==> config.mk <==
export PLATFORM = ihp-sg13g2
export DESIGN_NAME = b06_env_flat
export DESIGN_NICKNAME = d
export VERILOG_FILES = /design/src/rtl/b06_pkg.sv /design/src/rtl/b06_env_if.sv /design/src/rtl/b06_env_counter.sv /design/src/rtl/b06_env.sv /design/src/flat_wrapper.sv
export SDC_FILE = /design/constraint.sdc
export NUM_CORES = 1
export LEC_CHECK = 0
export ABC_AREA = 0
export BUFFER_PORTS_ARGS = -buffer_cell sg13g2_buf_2
export CAP_MARGIN = 25
export CELL_PAD_IN_SITES_DETAIL_PLACEMENT = 1
export CELL_PAD_IN_SITES_GLOBAL_PLACEMENT = 1
export CORE_MARGIN = 25
export CORE_UTILIZATION = 39
export CTS_BUF_LIST = sg13g2_buf_2 sg13g2_buf_4 sg13g2_buf_8
export CTS_CLUSTER_DIAMETER = 120
export DETAILED_ROUTE_END_ITERATION = 8
export GPL_TIMING_DRIVEN = 1
export PLACE_DENSITY_LB_ADDON = 0.2
export SLEW_MARGIN = 20
export SYNTH_ARGS = -nofsm -noshare
export SYNTH_HDL_FRONTEND = slang
export SYNTH_SLANG_ARGS = --single-unit
==> constraint.sdc <==
create_clock -name clock -period 1.1 [get_ports clock]
set_input_delay 0.055 -clock clock [delete_from_list [all_inputs] [get_ports clock]]
set_output_delay 0.055 -clock clock [all_outputs]
set_load 0.005 [all_outputs]
==> src/rtl/b06_pkg.sv <==
// Shared encodings and monitor state type for the b06 peer environment.
package b06_pkg;

    localparam logic [1:0] CC_NONE = 2'b00;
    localparam logic [1:0] CC_A    = 2'b01;
    localparam logic [1:0] CC_B    = 2'b10;
    localparam logic [1:0] CC_ONES = 2'b11;

    localparam logic [1:0] US_IDLE  = 2'b00;
    localparam logic [1:0] US_ACT   = 2'b01;
    localparam logic [1:0] US_ILL   = 2'b10;
    localparam logic [1:0] US_ALARM = 2'b11;

    typedef enum logic [1:0] {
        MonIdle,
        MonActive,
        MonAlarm,
        MonError
    } mon_state_t;

    function automatic mon_state_t decode_uscite(input logic [1:0] us);
        mon_state_t st;
        unique case (us)
            US_IDLE:  st = MonIdle;
            US_ACT:   st = MonActive;
            US_ALARM: st = MonAlarm;
            default:  st = MonError;
        endcase
        return st;
    endfunction

endpackage

==> src/rtl/b06_env_if.sv <==
// Signal bundle between the b06 controller side (master) and the peer environment (slave).
interface b06_env_if #(
    parameter int unsigned WIDTH = 8
);
    logic [WIDTH-1:0] data_in;
    logic             data_valid;
    logic [WIDTH-1:0] ref_a;
    logic [WIDTH-1:0] ref_b;
    logic [1:0]       cc_mux;
    logic             enable_count;
    logic             ackout;
    logic [1:0]       uscite;
    logic             eql;
    logic             cont_eql;
    logic [WIDTH-1:0] count;
    logic             event_valid;
    logic [1:0]       event_code;
    logic [7:0]       alarm_cnt;
    logic             illegal;

    modport master (
        output data_in, data_valid, ref_a, ref_b, cc_mux, enable_count, ackout, uscite,
        input  eql, cont_eql, count, event_valid, event_code, alarm_cnt, illegal
    );

    modport slave (
        input  data_in, data_valid, ref_a, ref_b, cc_mux, enable_count, ackout, uscite,
        output eql, cont_eql, count, event_valid, event_code, alarm_cnt, illegal
    );
endinterface

==> src/rtl/b06_env_counter.sv <==
// Gated up-counter that saturates at LIMIT; cont_eql is decoded from the register only.
module b06_env_counter #(
    parameter int unsigned WIDTH = 8,
    parameter int unsigned LIMIT = 5
) (
    input  logic             clock,
    input  logic             reset,
    input  logic             i_enable,
    output logic [WIDTH-1:0] o_count,
    output logic             o_cont_eql
);
    localparam logic [WIDTH-1:0] LimitW = WIDTH'(LIMIT);

    logic [WIDTH-1:0] r_count;
    logic [WIDTH-1:0] w_count_d;

    // Clear has priority over the hold at LIMIT.
    always_comb begin
        w_count_d = r_count;
        if (!i_enable) begin
            w_count_d = '0;
        end else if (r_count != LimitW) begin
            w_count_d = r_count + 1'b1;
        end
    end

    always_ff @(posedge clock or posedge reset) begin
        if (reset) begin
            r_count <= '0;
        end else begin
            r_count <= w_count_d;
        end
    end

    assign o_count    = r_count;
    assign o_cont_eql = (r_count == LimitW);
endmodule

==> src/rtl/b06_env.sv <==
// Peer environment for b06: counter, selectable-reference comparator and uscite monitor.
module b06_env
    import b06_pkg::*;
#(
    parameter int unsigned WIDTH = 8,
    parameter int unsigned LIMIT = 5
) (
    input  logic      clock,
    input  logic      reset,
    b06_env_if.slave  bus
);
    logic [WIDTH-1:0] w_count;
    logic             w_cont_eql;

    b06_env_counter #(
        .WIDTH (WIDTH),
        .LIMIT (LIMIT)
    ) u_counter (
        .clock      (clock),
        .reset      (reset),
        .i_enable   (bus.enable_count),
        .o_count    (w_count),
        .o_cont_eql (w_cont_eql)
    );

    logic [WIDTH-1:0] w_ref;
    logic             w_eql_d;
    logic             r_eql;

    always_comb begin
        w_ref = '0;
        unique case (bus.cc_mux)
            CC_A:    w_ref = bus.ref_a;
            CC_B:    w_ref = bus.ref_b;
            CC_ONES: w_ref = '1;
            default: w_ref = '0;
        endcase
    end

    // CC_NONE never matches, even when data_in happens to be zero.
    always_comb begin
        w_eql_d = r_eql;
        if (bus.data_valid) begin
            w_eql_d = (bus.cc_mux != CC_NONE) && (bus.data_in == w_ref);
        end
    end

    mon_state_t r_state;
    mon_state_t w_state_next;
    logic [1:0] r_prev_uscite;
    logic       r_event_valid;
    logic       w_event_valid_d;
    logic [1:0] r_event_code;
    logic [1:0] w_event_code_d;
    logic [7:0] r_alarm_cnt;
    logic [7:0] w_alarm_cnt_d;
    logic       r_illegal;
    logic       w_illegal_d;

    always_ff @(posedge clock or posedge reset) begin
        if (reset) begin
            r_state       <= MonIdle;
            r_prev_uscite <= US_IDLE;
            r_event_valid <= 1'b0;
            r_event_code  <= 2'b00;
            r_alarm_cnt   <= 8'd0;
            r_illegal     <= 1'b0;
            r_eql         <= 1'b0;
        end else begin
            r_state       <= w_state_next;
            r_prev_uscite <= bus.uscite;
            r_event_valid <= w_event_valid_d;
            r_event_code  <= w_event_code_d;
            r_alarm_cnt   <= w_alarm_cnt_d;
            r_illegal     <= w_illegal_d;
            r_eql         <= w_eql_d;
        end
    end

    always_comb begin
        w_state_next = decode_uscite(bus.uscite);
    end

    // Changes seen while ackout is low are dropped, not queued.
    always_comb begin
        w_event_valid_d = (bus.uscite != r_prev_uscite) && bus.ackout;
        w_event_code_d  = w_event_valid_d ? bus.uscite : r_event_code;
        w_alarm_cnt_d   = r_alarm_cnt;
        if ((w_state_next == MonAlarm) && (r_state != MonAlarm) && (r_alarm_cnt != 8'hFF)) begin
            w_alarm_cnt_d = r_alarm_cnt + 8'd1;
        end
        w_illegal_d = r_illegal | (w_state_next == MonError);
    end

    assign bus.eql         = r_eql;
    assign bus.cont_eql    = w_cont_eql;
    assign bus.count       = w_count;
    assign bus.event_valid = r_event_valid;
    assign bus.event_code  = r_event_code;
    assign bus.alarm_cnt   = r_alarm_cnt;
    assign bus.illegal     = r_illegal;
endmodule

==> src/flat_wrapper.sv <==
// flat-port wrapper written by rule: the top's interface ports become plain ports
module b06_env_flat import b06_pkg::*;
#(
    parameter int unsigned WIDTH = 8,
    parameter int unsigned LIMIT = 5
)
  (clock, reset, bus_data_in, bus_data_valid, bus_ref_a, bus_ref_b, bus_cc_mux, bus_enable_count, bus_ackout, bus_uscite, bus_eql, bus_cont_eql, bus_count, bus_event_valid, bus_event_code, bus_alarm_cnt, bus_illegal);
  b06_env_if #(.WIDTH(WIDTH)) bus_i ();
  input  logic clock;
  input  logic reset;
  input wire logic [$bits(bus_i.data_in)-1:0] bus_data_in;
  input wire logic [$bits(bus_i.data_valid)-1:0] bus_data_valid;
  input wire logic [$bits(bus_i.ref_a)-1:0] bus_ref_a;
  input wire logic [$bits(bus_i.ref_b)-1:0] bus_ref_b;
  input wire logic [$bits(bus_i.cc_mux)-1:0] bus_cc_mux;
  input wire logic [$bits(bus_i.enable_count)-1:0] bus_enable_count;
  input wire logic [$bits(bus_i.ackout)-1:0] bus_ackout;
  input wire logic [$bits(bus_i.uscite)-1:0] bus_uscite;
  output wire logic [$bits(bus_i.eql)-1:0] bus_eql;
  output wire logic [$bits(bus_i.cont_eql)-1:0] bus_cont_eql;
  output wire logic [$bits(bus_i.count)-1:0] bus_count;
  output wire logic [$bits(bus_i.event_valid)-1:0] bus_event_valid;
  output wire logic [$bits(bus_i.event_code)-1:0] bus_event_code;
  output wire logic [$bits(bus_i.alarm_cnt)-1:0] bus_alarm_cnt;
  output wire logic [$bits(bus_i.illegal)-1:0] bus_illegal;
  assign bus_i.data_in = bus_data_in;
  assign bus_i.data_valid = bus_data_valid;
  assign bus_i.ref_a = bus_ref_a;
  assign bus_i.ref_b = bus_ref_b;
  assign bus_i.cc_mux = bus_cc_mux;
  assign bus_i.enable_count = bus_enable_count;
  assign bus_i.ackout = bus_ackout;
  assign bus_i.uscite = bus_uscite;
  assign bus_eql = bus_i.eql;
  assign bus_cont_eql = bus_i.cont_eql;
  assign bus_count = bus_i.count;
  assign bus_event_valid = bus_i.event_valid;
  assign bus_event_code = bus_i.event_code;
  assign bus_alarm_cnt = bus_i.alarm_cnt;
  assign bus_illegal = bus_i.illegal;
  b06_env #(.WIDTH(WIDTH), .LIMIT(LIMIT)) u_core (.clock(clock), .reset(reset), .bus(bus_i));
endmodule
# After elaboration in Yosys (flattened, before gate mapping)
# Index checks and enable logic that the tools add are counted.
dict set report totals {
  out_inout_bits 22
  elab_cells 35
  regBits 25
}
dict set report op_classes {
  n_eq_ne 14
  bitwise_logic 1
  muxes 4
  n_reduce_logical 6
  addsub 2
}
# op count
set op_table {}
lappend op_table {{$pmux 8 s3} 1}
lappend op_table {{$add 8x1->8 const B} 2}
lappend op_table {{$mux 8} 2}
lappend op_table {{$eq 2x2->1 const B} 5}
lappend op_table {{$eq 8x3->1 const B} 1}
lappend op_table {{$eq 8x8->1} 1}
lappend op_table {{$ne 8x3->1 const B} 1}
lappend op_table {{$ne 8x8->1 const B} 1}
lappend op_table {{$pmux 2 s3} 1}
lappend op_table {{$eq 2x1->1 const B} 2}
lappend op_table {{$logic_and 1x1->1} 4}
lappend op_table {{$logic_not 2->1} 1}
lappend op_table {{$ne 2x1->1 const B} 1}
lappend op_table {{$ne 2x2->1} 1}
lappend op_table {{$ne 2x2->1 const B} 1}
lappend op_table {{$reduce_bool 2->1} 1}
lappend op_table {{$or 1x1->1} 1}

# Logic depth before layout (Yosys ltp)
# Gate-level depths: netlist of run 1.
dict set report logic_depth {
  word_depth 5
  mapped_depth 7
  mapped_depth_nobuf 5
}

# Cells and area by module
# From an unflattened synthesis of run 1, not the netlist that was laid out.
dict set report hier_totals {
  hier_cells 139
  hier_area_um2 2378.6
}
# mod cells_per_inst instances seq_area_each_um2 area_per_inst_um2
set by_module_without_submodules {}
lappend by_module_without_submodules {b06_env 97 1 783.8 1649.3}
lappend by_module_without_submodules {b06_env_counter 42 1 391.9 729.4}

# Worst setup path after synthesis of run 1
# Ideal clock, no wire load.
dict set report synth_path {
  path_kind {register to register}
  start {reg u_core.r_alarm_cnt[0], in the netlist u_core.bus.alarm_cnt[0]}
  end {reg u_core.r_alarm_cnt[2], in the netlist u_core.bus.alarm_cnt[2]}
  setup_ps 128
  synth_period_minus_slack_ps 1001
  arrival_time_ps 873
  n_path_buf 0
  path_slack_ps 99
  stages_incl_launch_ff 6
  path_cell_list {dfrbpq_1 and3_1 nand4_1 o21ai_1 nor3_1 xor2_1}
}
dict set report synth_via {
  elab_chain_len 2
}
# item line_no
set synth_lines {}
lappend synth_lines {{start: declaration} b06_env.sv:55} ;# logic [7:0] r_alarm_cnt;
lappend synth_lines {{start signal: assignment} b06_env.sv:74} ;# r_alarm_cnt <= w_alarm_cnt_d;
lappend synth_lines {{branches (longest 2 deep; another with $add 8x1->8)} n/a}
# Several ways; the timed one is not identified.
# A chain may end at the register's enable or synchronous reset.

# Worst setup path after layout of run 1
dict set report layout_path {
  start {reg u_core.u_counter.r_count[4], in the netlist u_core.u_counter.o_count[4]}
  end {reg u_core.u_counter.r_count[0], in the netlist u_core.u_counter.o_count[0]}
}
dict set report layout_via {
  elab_chain_len 2
}
# item line_no
set layout_lines {}
lappend layout_lines {{start: declaration} b06_env_counter.sv:14} ;# logic [WIDTH-1:0] r_count;
lappend layout_lines {{start signal: assignment} b06_env_counter.sv:31} ;# r_count <= w_count_d;
lappend layout_lines {{$ne 8x3->1} b06_env_counter.sv:22} ;# end else if (r_count != LimitW) begin
lappend layout_lines {{$ne 2x1->1 (no source line)} n/a}
# Every way passes these cells.

==> impl_metrics.tcl, run 1 <==
set metrics [dict create \
    ir_drop_mv 4.63 \
    synth_cell_types 25 \
    crit_start "u_core.u_counter.o_count[4]" \
    fillCellCount 391 \
    grt_util_all_layers 0.0470 \
    fin_nets 243 \
    die_h_um 127 \
    yosysWarnings 1 \
    grt_first_pass_wirelength_um 8400 \
    synth_fp_nets 168 \
    wl_metal3_um 2280 \
    fin_cells 208 \
    routed_wl_um 5430 \
    synthMuxAreaShare 0.0157 \
    maxSlewHeadroom 0.910 \
    place_hpwl_um 4650 \
    clk-insertion-delay-late_ns 0.19 \
    cp-end-kind "flip-flop" \
    grt_busiest_layer "Metal2" \
    cts_htree_levels 2 \
    fp.dieW_um 127 \
    netlist_area_um2 2310 \
    cts_max_path_buffers 2 \
    vias 1125 \
    placed_area_um2 2830 \
    drv_fanout 0 \
    crit_arrival_ns 1.08 \
    crit_path_start_kind "flip-flop" \
    core_area_um2 5480 \
    use_metal4 0 \
    critPathKind "reg2reg" \
    synth.avg_cell_area_um2 17.1 \
    numPortBuffers 54 \
    synth_top_area_cell "dfrbpq_1" \
    antenna_found_initial 0 \
    netlist_instances 135 \
    cts_tree "built" \
    critPathMaxFanout 6 \
    area.sequential_um2 1180 \
    first_iter_violations 34 \
    path_clk_slew_ns 0.04 \
    grt.metal2_usage 0.123 \
    io_pins 55 \
    dp.cells 197 \
    p_leak_nw 151 \
    period_needed_ns 1.01 \
    synthXorXnorAreaFrac 0.126 \
    wl_metal2_um 3140 \
    synth_commonest_cells "dfrbpq_1 (24), xor2_1 (12), inv_1 (11), o21ai_1 (11), and2_1 (9)" \
    tightest_slew_ns 0.225 \
    period_share 0.918 \
    final_core_utilization 0.543 \
    worstHoldStart "bus_uscite[0]" \
    synth_top_flop_cell "dfrbpq_1" \
    areaGrowthSynthToFinish_pct 28.8 \
    skew_ns 0.00154 \
    ys_seq_elements 24 \
    row_count 19 \
    cts_sinks 24 \
    grt_pass1_vias 1224 \
    power_density_nw_per_um2 739 \
    synth_compound_area_frac 0.111 \
    grt_max_degree 9 \
    drive_above_1_share 0.298 \
    r2r-start "u_core.u_counter.o_count[4]" \
    taps 0 \
    grt_overflow 0 \
    cts_made_buffers 5 \
    synth_comb_area_leader "simple AND/OR/NAND/NOR gates" \
    diodes 0 \
    yosys-top-cells-area "dfrbpq_1 (51%), xor2_1 (7.5%), xnor2_1 (5.0%)" \
    layout_setup_ws_ns 0.0903 \
    maxCapViolations 0 \
    crit_required_ns 1.17 \
    synth_most_common_cell "dfrbpq_1" \
    slew_violations 0 \
    die_area_um2 16100 \
    multiInputGateArea_um2 1030 \
    hold_violations 0 \
    r2r_slack_ns 0.09 \
    design_area_um2 2980 \
    yosys.area_share.simple 0.193 \
    grtUsagemetal3 0.0711 \
    status "finished clean" \
    hold_class "in2reg" \
    wl_per_cell_um 26.1 \
    first_pass_iters 3 \
    wl_metal4_um 11 \
    drcViolationCount 0 \
    gp_congestion 0.532 \
    synth_top_area_share 0.509 \
    viasPerCell 5.41 \
    pre_cts_ws_ns -0.0524 \
    setup_viol 0 \
    antenna_left 0 \
    clock.fmax_ghz 0.990 \
    initial_utilization 0.421 \
    synth-seq-area-share 0.509 \
    root_buffer "buf_4" \
]
## critical path, stage by stage (launching register included)
cell and delay [ns]:
dfrbpq_1 0.23, nor4_1 0.18, nand3_1 0.14, buf_1 0.10, buf_1 0.07, o21ai_1 0.08, and2_1 0.10
## flip-flops by register name, indices dropped and copies added (netlist names)
register / flops
u_core.u_counter.o_count: 8
u_core.r_prev_uscite: 2
u_core.bus.illegal: 1
u_core.bus.eql: 1
u_core.bus.event_valid: 1
u_core.r_state: 1
u_core.bus.alarm_cnt: 8
u_core.bus.event_code: 2
## cell families (layout without fill, tap and decap cells)
family / after synthesis / after routing
AO/OA/AOI/OAI: 25 / 25
XOR/XNOR: 20 / 20
buffers and inverters: 14 / 87
flip-flops: 24 / 24
multiplexers: 2 / 2
AND/OR/NAND/NOR: 50 / 50
## metal layers
layer,vias to the layer above,part of all wire
Metal5,-,0
Metal4,0,0.0020
Metal3,4,0.42
Metal2,499,0.58
Metal1,622,-
## metrics by stage
stage	power, mW	TNS (ns)	hold slack, ns
2_1_floorplan	1.63	0	0.0872
3_3_place_gp	1.84	0	0.192
3_5_place_dp	1.88	-0.154	0.195
4_1_cts	2.22	0	0.000210
5_1_grt	2.31	-0.000644	0.0505
6_report	2.20	0	0.0521
## layout by cell type, fill, tap and decap left out, types with 3 or more instances in the layout
cell type	instances
nor3_1	3
nand3_1	5
buf_2	55
xnor2_1	8
nor2_1	6
buf_1	14
nor2b_1	4
a21oi_1	6
buf_4	5
a21o_1	6
and2_1	9
inv_1	11
nand2b_1	4
o21ai_1	11
nand2_1	8
xor2_1	12
dfrbpq_1	23
nand4_1	5
## timing repair
action	4_1_cts	5_1_grt
pin swaps	1	2
setup buffers	1	3
endpoints found under the setup margin	4	6
gates resized for setup	0	2
hold endpoints to repair	1	1
hold buffers	1	1
## area by class of cell
type | count | area share
Clock buffer | 5 | 0.0244
Sequential cell | 24 | 0.396
Multi-Input combinational cell | 97 | 0.347
Timing Repair Buffer | 71 | 0.213
Inverter | 11 | 0.0201
## report_power, final
part,total (mW),switching (mW),internal [mW]
logic,0.421,0.199,0.221
registers,1.44,0.0738,1.36
clock network,0.339,0.171,0.167
## worst paths after layout
path / to / cells past startpoint
hold / removal: u_core.r_state[0] / 2
hold reg to reg: u_core.bus.illegal / 1
setup / recovery: u_core.u_counter.o_count[0] / 6
setup reg to reg: u_core.u_counter.o_count[0] / 6
max in group asynchronous: u_core.r_prev_uscite[0] / 3
min in group asynchronous: u_core.bus.alarm_cnt[1] / 2
Note: power is estimated with default switching activity, not from simulation.
==> run 2, diff against run 1 <==
--- a/config.mk
+++ b/config.mk
@@ -10,6 +10,7 @@
 export CAP_MARGIN = 25
 export CELL_PAD_IN_SITES_DETAIL_PLACEMENT = 1
 export CELL_PAD_IN_SITES_GLOBAL_PLACEMENT = 1
+export CORE_ASPECT_RATIO = 1.2
 export CORE_MARGIN = 25
 export CORE_UTILIZATION = 39
 export CTS_BUF_LIST = sg13g2_buf_2 sg13g2_buf_4 sg13g2_buf_8
==> run 2 against run 1 <==
Sequential share of layout area is 0.35 points lower. Register-to-register slack is essentially flat. Flip-flop and latch count stayed put. Combinational power about the same. Worst hold slack improved by 0.014 ns. Utilization is essentially flat. Die area grew 0.20%. Largest cell class unchanged.
==> impl_metrics.tcl, run 2 (same netlist as run 1, synthesis figures left out) <==
set metrics [dict create \
    status "finished clean" \
    areaGrowthSynthToFinish_pct 29.8 \
    fin_nets 242 \
    switching_share 0.202 \
    hold_violations 0 \
    final_core_utilization 0.543 \
    drv_fanout 0 \
    cts_htree_levels 2 \
    grt_pass1_vias 1231 \
    wl_metal2_um 3150 \
    grt_util_all_layers 0.0486 \
    worstHoldStart "bus_data_valid" \
    period_needed_ns 1.02 \
    critPathMaxFanout 5 \
    clk-insertion-delay-late_ns 0.18 \
    clock.fmax_ghz 0.981 \
    core_area_um2 5520 \
    dp.cells 198 \
    p_comb_frac 0.193 \
    grt_first_pass_wirelength_um 8470 \
    wl_metal3_um 2330 \
    cp.buffers_inverters 1 \
    fp.dieW_um 120 \
    crit_start "u_core.bus.alarm_cnt[1]" \
    numPortBuffers 54 \
    path_clk_slew_ns 0.04 \
    fin_cells 207 \
    place_hpwl_um 4590 \
    hold_class "in2reg" \
    io_pins 55 \
    crit_path_start_kind "flip-flop" \
    layout_common_cells "buf_2 (55), dfrbpq_1 (24), buf_1 (13), xor2_1 (12)" \
    layout_setup_ws_ns 0.0806 \
    wl_metal4_um 19 \
    design_area_um2 3000 \
    p_seq_frac 0.652 \
    critPathKind "reg2reg" \
    power_density_nw_per_um2 732 \
    tightest_slew_ns 0.223 \
    maxCapViolations 0 \
    antenna_left 0 \
    path_cells "and3_1 > nand4_1 > o21ai_1 > buf_2 > nor2_1 > xnor2_1" \
    crit_required_ns 1.17 \
    slew_violations 0 \
    cp-end-kind "flip-flop" \
    first_pass_iters 4 \
    r2r-start "u_core.bus.alarm_cnt[1]" \
    p_leak_nw 156 \
    skew_ns 0.00120 \
    die_area_um2 16100 \
    critPathMaxStageDelay_ns 0.21 \
    drive_above_1_share 0.314 \
    root_buffer "buf_4" \
    row_count 21 \
    wl_per_cell_um 26.6 \
    critPathSlowestCell "dfrbpq_1" \
    taps 0 \
    period_share 0.927 \
    cts_made_buffers 5 \
    diodes 0 \
    intPower_mw 1.75 \
    antenna_found_initial 0 \
    setup_viol 0 \
    placed_area_um2 2840 \
    whs_ns 0.0665 \
    die_h_um 134 \
    cts_max_path_buffers 2 \
    crit_arrival_ns 1.09 \
    vias 1122 \
    first_iter_violations 58 \
    grt_overflow 0 \
    gp_congestion 0.514 \
    routed_wl_um 5500 \
    cp_top_family "simple AND/OR/NAND/NOR gates" \
    cts_sinks 24 \
    initial_utilization 0.418 \
    p_clk_frac 0.154 \
    ir_drop_mv 3.17 \
    maxSlewHeadroom 0.911 \
    rsz0062_at_grt "true" \
    pre_cts_ws_ns 0.00595 \
    mostFrequentLayoutCell "buf_2" \
    viasPerCell 5.42 \
    power_switching_uw 443 \
    drcViolationCount 0 \
    grt_max_degree 9 \
    cts_tree "built" \
]
run 2: final cells by class:
type	count	area, µm²
Inverter	11	59.9
Multi-Input combinational cell	97	1060
Clock buffer	5	72.6
Sequential cell	24	1180
Fill cell	384	2530
Timing Repair Buffer	70	626
run 2: stage by stage:
| stage | TNS [ns] | power [mW] |
|---|---|---|
| floorplan | 0 | 1.63 |
| global placement | 0 | 1.84 |
| detailed placement | 0 | 1.86 |
| CTS | 0 | 2.21 |
| global route | -0.00392 | 2.30 |
| finish | 0 | 2.19 |
run 2: worst paths after layout:
path / endpoint / slack (ns) / depth (start not counted)
min in group asynchronous: u_core.u_counter.o_count[3] / 0.22 / 2
min reg2reg: u_core.bus.eql / 0.29 / 2
max: u_core.bus.alarm_cnt[1] / 0.08 / 6
min: u_core.bus.eql / 0.07 / 4
max reg2reg: u_core.bus.alarm_cnt[1] / 0.08 / 6
max in group asynchronous: u_core.bus.alarm_cnt[2] / 0.59 / 3
run 2: repair_timing:
action / 4_1_cts / 5_1_grt
setup buffers: 2 / 0
endpoints found under the setup margin: 3 / 6
hold endpoints to repair: 2 / 0
pin swaps: 2 / 2
gates resized for setup: 0 / 5
hold buffers: 2 / 0
run 2: power groups by stage:
stage               Combinational (mW)  Clock [mW]  Sequential (mW)
finish                           0.424       0.339             1.43
global route                     0.479       0.381             1.44
CTS                              0.429       0.352             1.43
detailed placement               0.421           0             1.44
global placement                 0.403           0             1.43
floorplan                        0.180           0             1.45
run 2: tightest hold or removal path: cells and delay by family:
family | cells | cell delay [ns]
buf+inv | 2 | 0.09
simple gates | 1 | 0.04
compound gates | 1 | 0.04
run 2: layer usage:
layer / vias to the layer above / GRT usage / share of wire
Metal1: 617 / - / -
Metal2: 499 / 0.125 / 0.57
Metal4: 0 / 0 / 0.0035
Metal3: 6 / 0.0749 / 0.42
Metal5: - / 0 / 0
==> run 3, diff against run 2 <==
--- a/config.mk
+++ b/config.mk
@@ -6,19 +6,20 @@
 export NUM_CORES = 1
 export LEC_CHECK = 0
 export ABC_AREA = 0
-export BUFFER_PORTS_ARGS = -buffer_cell sg13g2_buf_2
 export CAP_MARGIN = 25
 export CELL_PAD_IN_SITES_DETAIL_PLACEMENT = 1
 export CELL_PAD_IN_SITES_GLOBAL_PLACEMENT = 1
 export CORE_ASPECT_RATIO = 1.2
 export CORE_MARGIN = 25
-export CORE_UTILIZATION = 39
+export CORE_UTILIZATION = 48
 export CTS_BUF_LIST = sg13g2_buf_2 sg13g2_buf_4 sg13g2_buf_8
 export CTS_CLUSTER_DIAMETER = 120
 export DETAILED_ROUTE_END_ITERATION = 8
+export DONT_BUFFER_PORTS = 1
 export GPL_TIMING_DRIVEN = 1
 export PLACE_DENSITY_LB_ADDON = 0.2
-export SLEW_MARGIN = 20
+export SETUP_SLACK_MARGIN = 0.15
+export SLEW_MARGIN = 40
 export SYNTH_ARGS = -nofsm -noshare
 export SYNTH_HDL_FRONTEND = slang
 export SYNTH_SLANG_ARGS = --single-unit
==> run 3 against run 2 <==
Combinational power decreased by 19%. Setup slack improved by 0.031 ns. Utilization increased by 4.2 points. Count of clock-buffer cells in the layout increased by 3. Sequential share of layout area increased by 5.7 points. First-iteration DRC count decreased by 5.2%. Critical path depth unchanged. Flip-flop and latch count unchanged. Clock power increased by 20%. Routed wire length decreased by 1.6%. Critical endpoint is now u_core.bus.alarm_cnt[3].
==> impl_metrics.tcl, run 3 (same netlist as run 1, synthesis figures left out) <==
set metrics [dict create \
    grt_max_degree 20 \
    cts_tree "built" \
    placed_area_um2 2350 \
    io_pins 55 \
    hold_violations 0 \
    power_switching_uw 452 \
    period_share 0.899 \
    clk-insertion-delay-late_ns 0.20 \
    p_seq_frac 0.659 \
    area.sequential_um2 1180 \
    fp.dieW_um 113 \
    vias 1007 \
    wl_metal3_um 2330 \
    switching_share 0.206 \
    rsz0062_at_grt "true" \
    maxCapViolations 0 \
    r2r_end "u_core.bus.alarm_cnt[3]" \
    fin_nets 198 \
    setup_viol 0 \
    endpoint "u_core.bus.alarm_cnt[3]" \
    place_hpwl_um 4230 \
    multiInputGateArea_um2 1070 \
    root_buffer "buf_4" \
    antenna_left 0 \
    core_area_um2 4520 \
    antenna_found_initial 0 \
    grt_first_pass_wirelength_um 8270 \
    areaGrowthSynthToFinish_pct 14.3 \
    crit_arrival_ns 1.06 \
    row_count 19 \
    p_clk_frac 0.185 \
    numPortBuffers 0 \
    hold_class "in2reg" \
    drive_above_1_share 0.145 \
    cp-end-kind "flip-flop" \
    routed_wl_um 5410 \
    grt_overflow 0 \
    period_needed_ns 0.989 \
    drcViolationCount 0 \
    drv_fanout 0 \
    maxSlewHeadroom 0.913 \
    cts_sinks 24 \
    skew_ns 0.00811 \
    path_clk_slew_ns 0.04 \
    grt_pass1_vias 1077 \
    cts_made_buffers 5 \
    grt_util_all_layers 0.0553 \
    wl_metal4_um 41 \
    first_iter_violations 55 \
    status "finished clean" \
    cts_max_path_buffers 2 \
    first_pass_iters 4 \
    crit_required_ns 1.17 \
    design_area_um2 2640 \
    die_area_um2 14300 \
    power_mw 2.20 \
    crit_path_start_kind "flip-flop" \
    wl_metal2_um 3030 \
    layout_common_cells "buf_1 (19), dfrbpq_1 (19), xor2_1 (12), inv_1 (11), o21ai_1 (11)" \
    r2r-start "u_core.bus.alarm_cnt[1]" \
    die_h_um 126 \
    wl_per_cell_um 32.6 \
    clock.fmax_ghz 1.01 \
    power_density_nw_per_um2 833 \
    intPower_mw 1.75 \
    viasPerCell 6.07 \
    final_core_utilization 0.585 \
    p_leak_nw 114 \
    slew_violations 0 \
    rr_worst_depth 6 \
    whs_ns 0.0172 \
    crit_start "u_core.bus.alarm_cnt[1]" \
    r2r_slack_ns 0.11 \
    initial_utilization 0.511 \
    gp_congestion 0.568 \
    fillCellCount 301 \
    diodes 0 \
    cts_htree_levels 2 \
    taps 0 \
    tightest_slew_ns 0.219 \
    critPathKind "reg2reg" \
    ir_drop_mv 4.08 \
    critPathMaxFanout 4 \
    p_comb_frac 0.156 \
]
==> run 3: worst max-delay path: stages (launching register included) <==
cell      delay, ns
dfrbpq_2       0.21
and3_1         0.14
nand4_1        0.11
o21ai_1        0.13
buf_2          0.14
nor2_2         0.05
xnor2_1        0.09
==> run 3: worst min-delay path by stage <==
stage                   start                       to  slack [ns]  cells after the start
2_1_floorplan   bus_uscite[0]  u_core.r_prev_uscite[0]        0.09                      0
3_3_place_gp    bus_uscite[0]  u_core.r_prev_uscite[0]        0.09                      0
3_5_place_dp    bus_uscite[1]  u_core.r_prev_uscite[1]        0.09                      0
4_1_cts        bus_data_valid           u_core.bus.eql       0.008                      3
5_1_grt        bus_data_valid           u_core.bus.eql        0.02                      3
6_report           bus_ackout   u_core.bus.event_valid        0.02                      2
==> run 3: cell type report <==
class	instances	share of cell area
Clock buffer	8	0.0378
Inverter	11	0.0227
Multi-Input combinational cell	97	0.406
Sequential cell	24	0.449
Timing Repair Buffer	26	0.0845
==> run 3: stage by stage <==
step / instances / worst slack (ns) / setup TNS (ns)
final: 166 / 0.111 / 0
after floorplan: 135 / 0.144 / 0
after global placement: 143 / 0.0735 / 0
after CTS: 163 / 0.147 / 0
after global routing: 166 / 0.0322 / 0
after detailed placement: 143 / -0.0324 / -0.0324
==> run 3: repair_timing <==
action                                  CTS  global route
endpoints found under the setup margin    8            13
setup buffers                             9             3
gates resized for setup                   5             7
hold endpoints to repair                 14             0
pin swaps                                 6            10
hold buffers                              3             0
==> run 3: power groups by stage <==
stage	clock, mW	combinational [mW]	sequential [mW]
after floorplan	0	0.180	1.46
after global placement	0	0.258	1.46
after detailed placement	0	0.277	1.47
after CTS	0.418	0.323	1.45
after global routing	0.455	0.385	1.47
final	0.408	0.343	1.45
==> run 3: per-layer routing <==
layer | GRT usage | vias to the layer above | share of wire
Metal5 | 0 | - | 0
Metal4 | 0 | 0 | 0.0076
Metal3 | 0.0831 | 14 | 0.43
Metal2 | 0.145 | 458 | 0.56
Metal1 | - | 535 | -
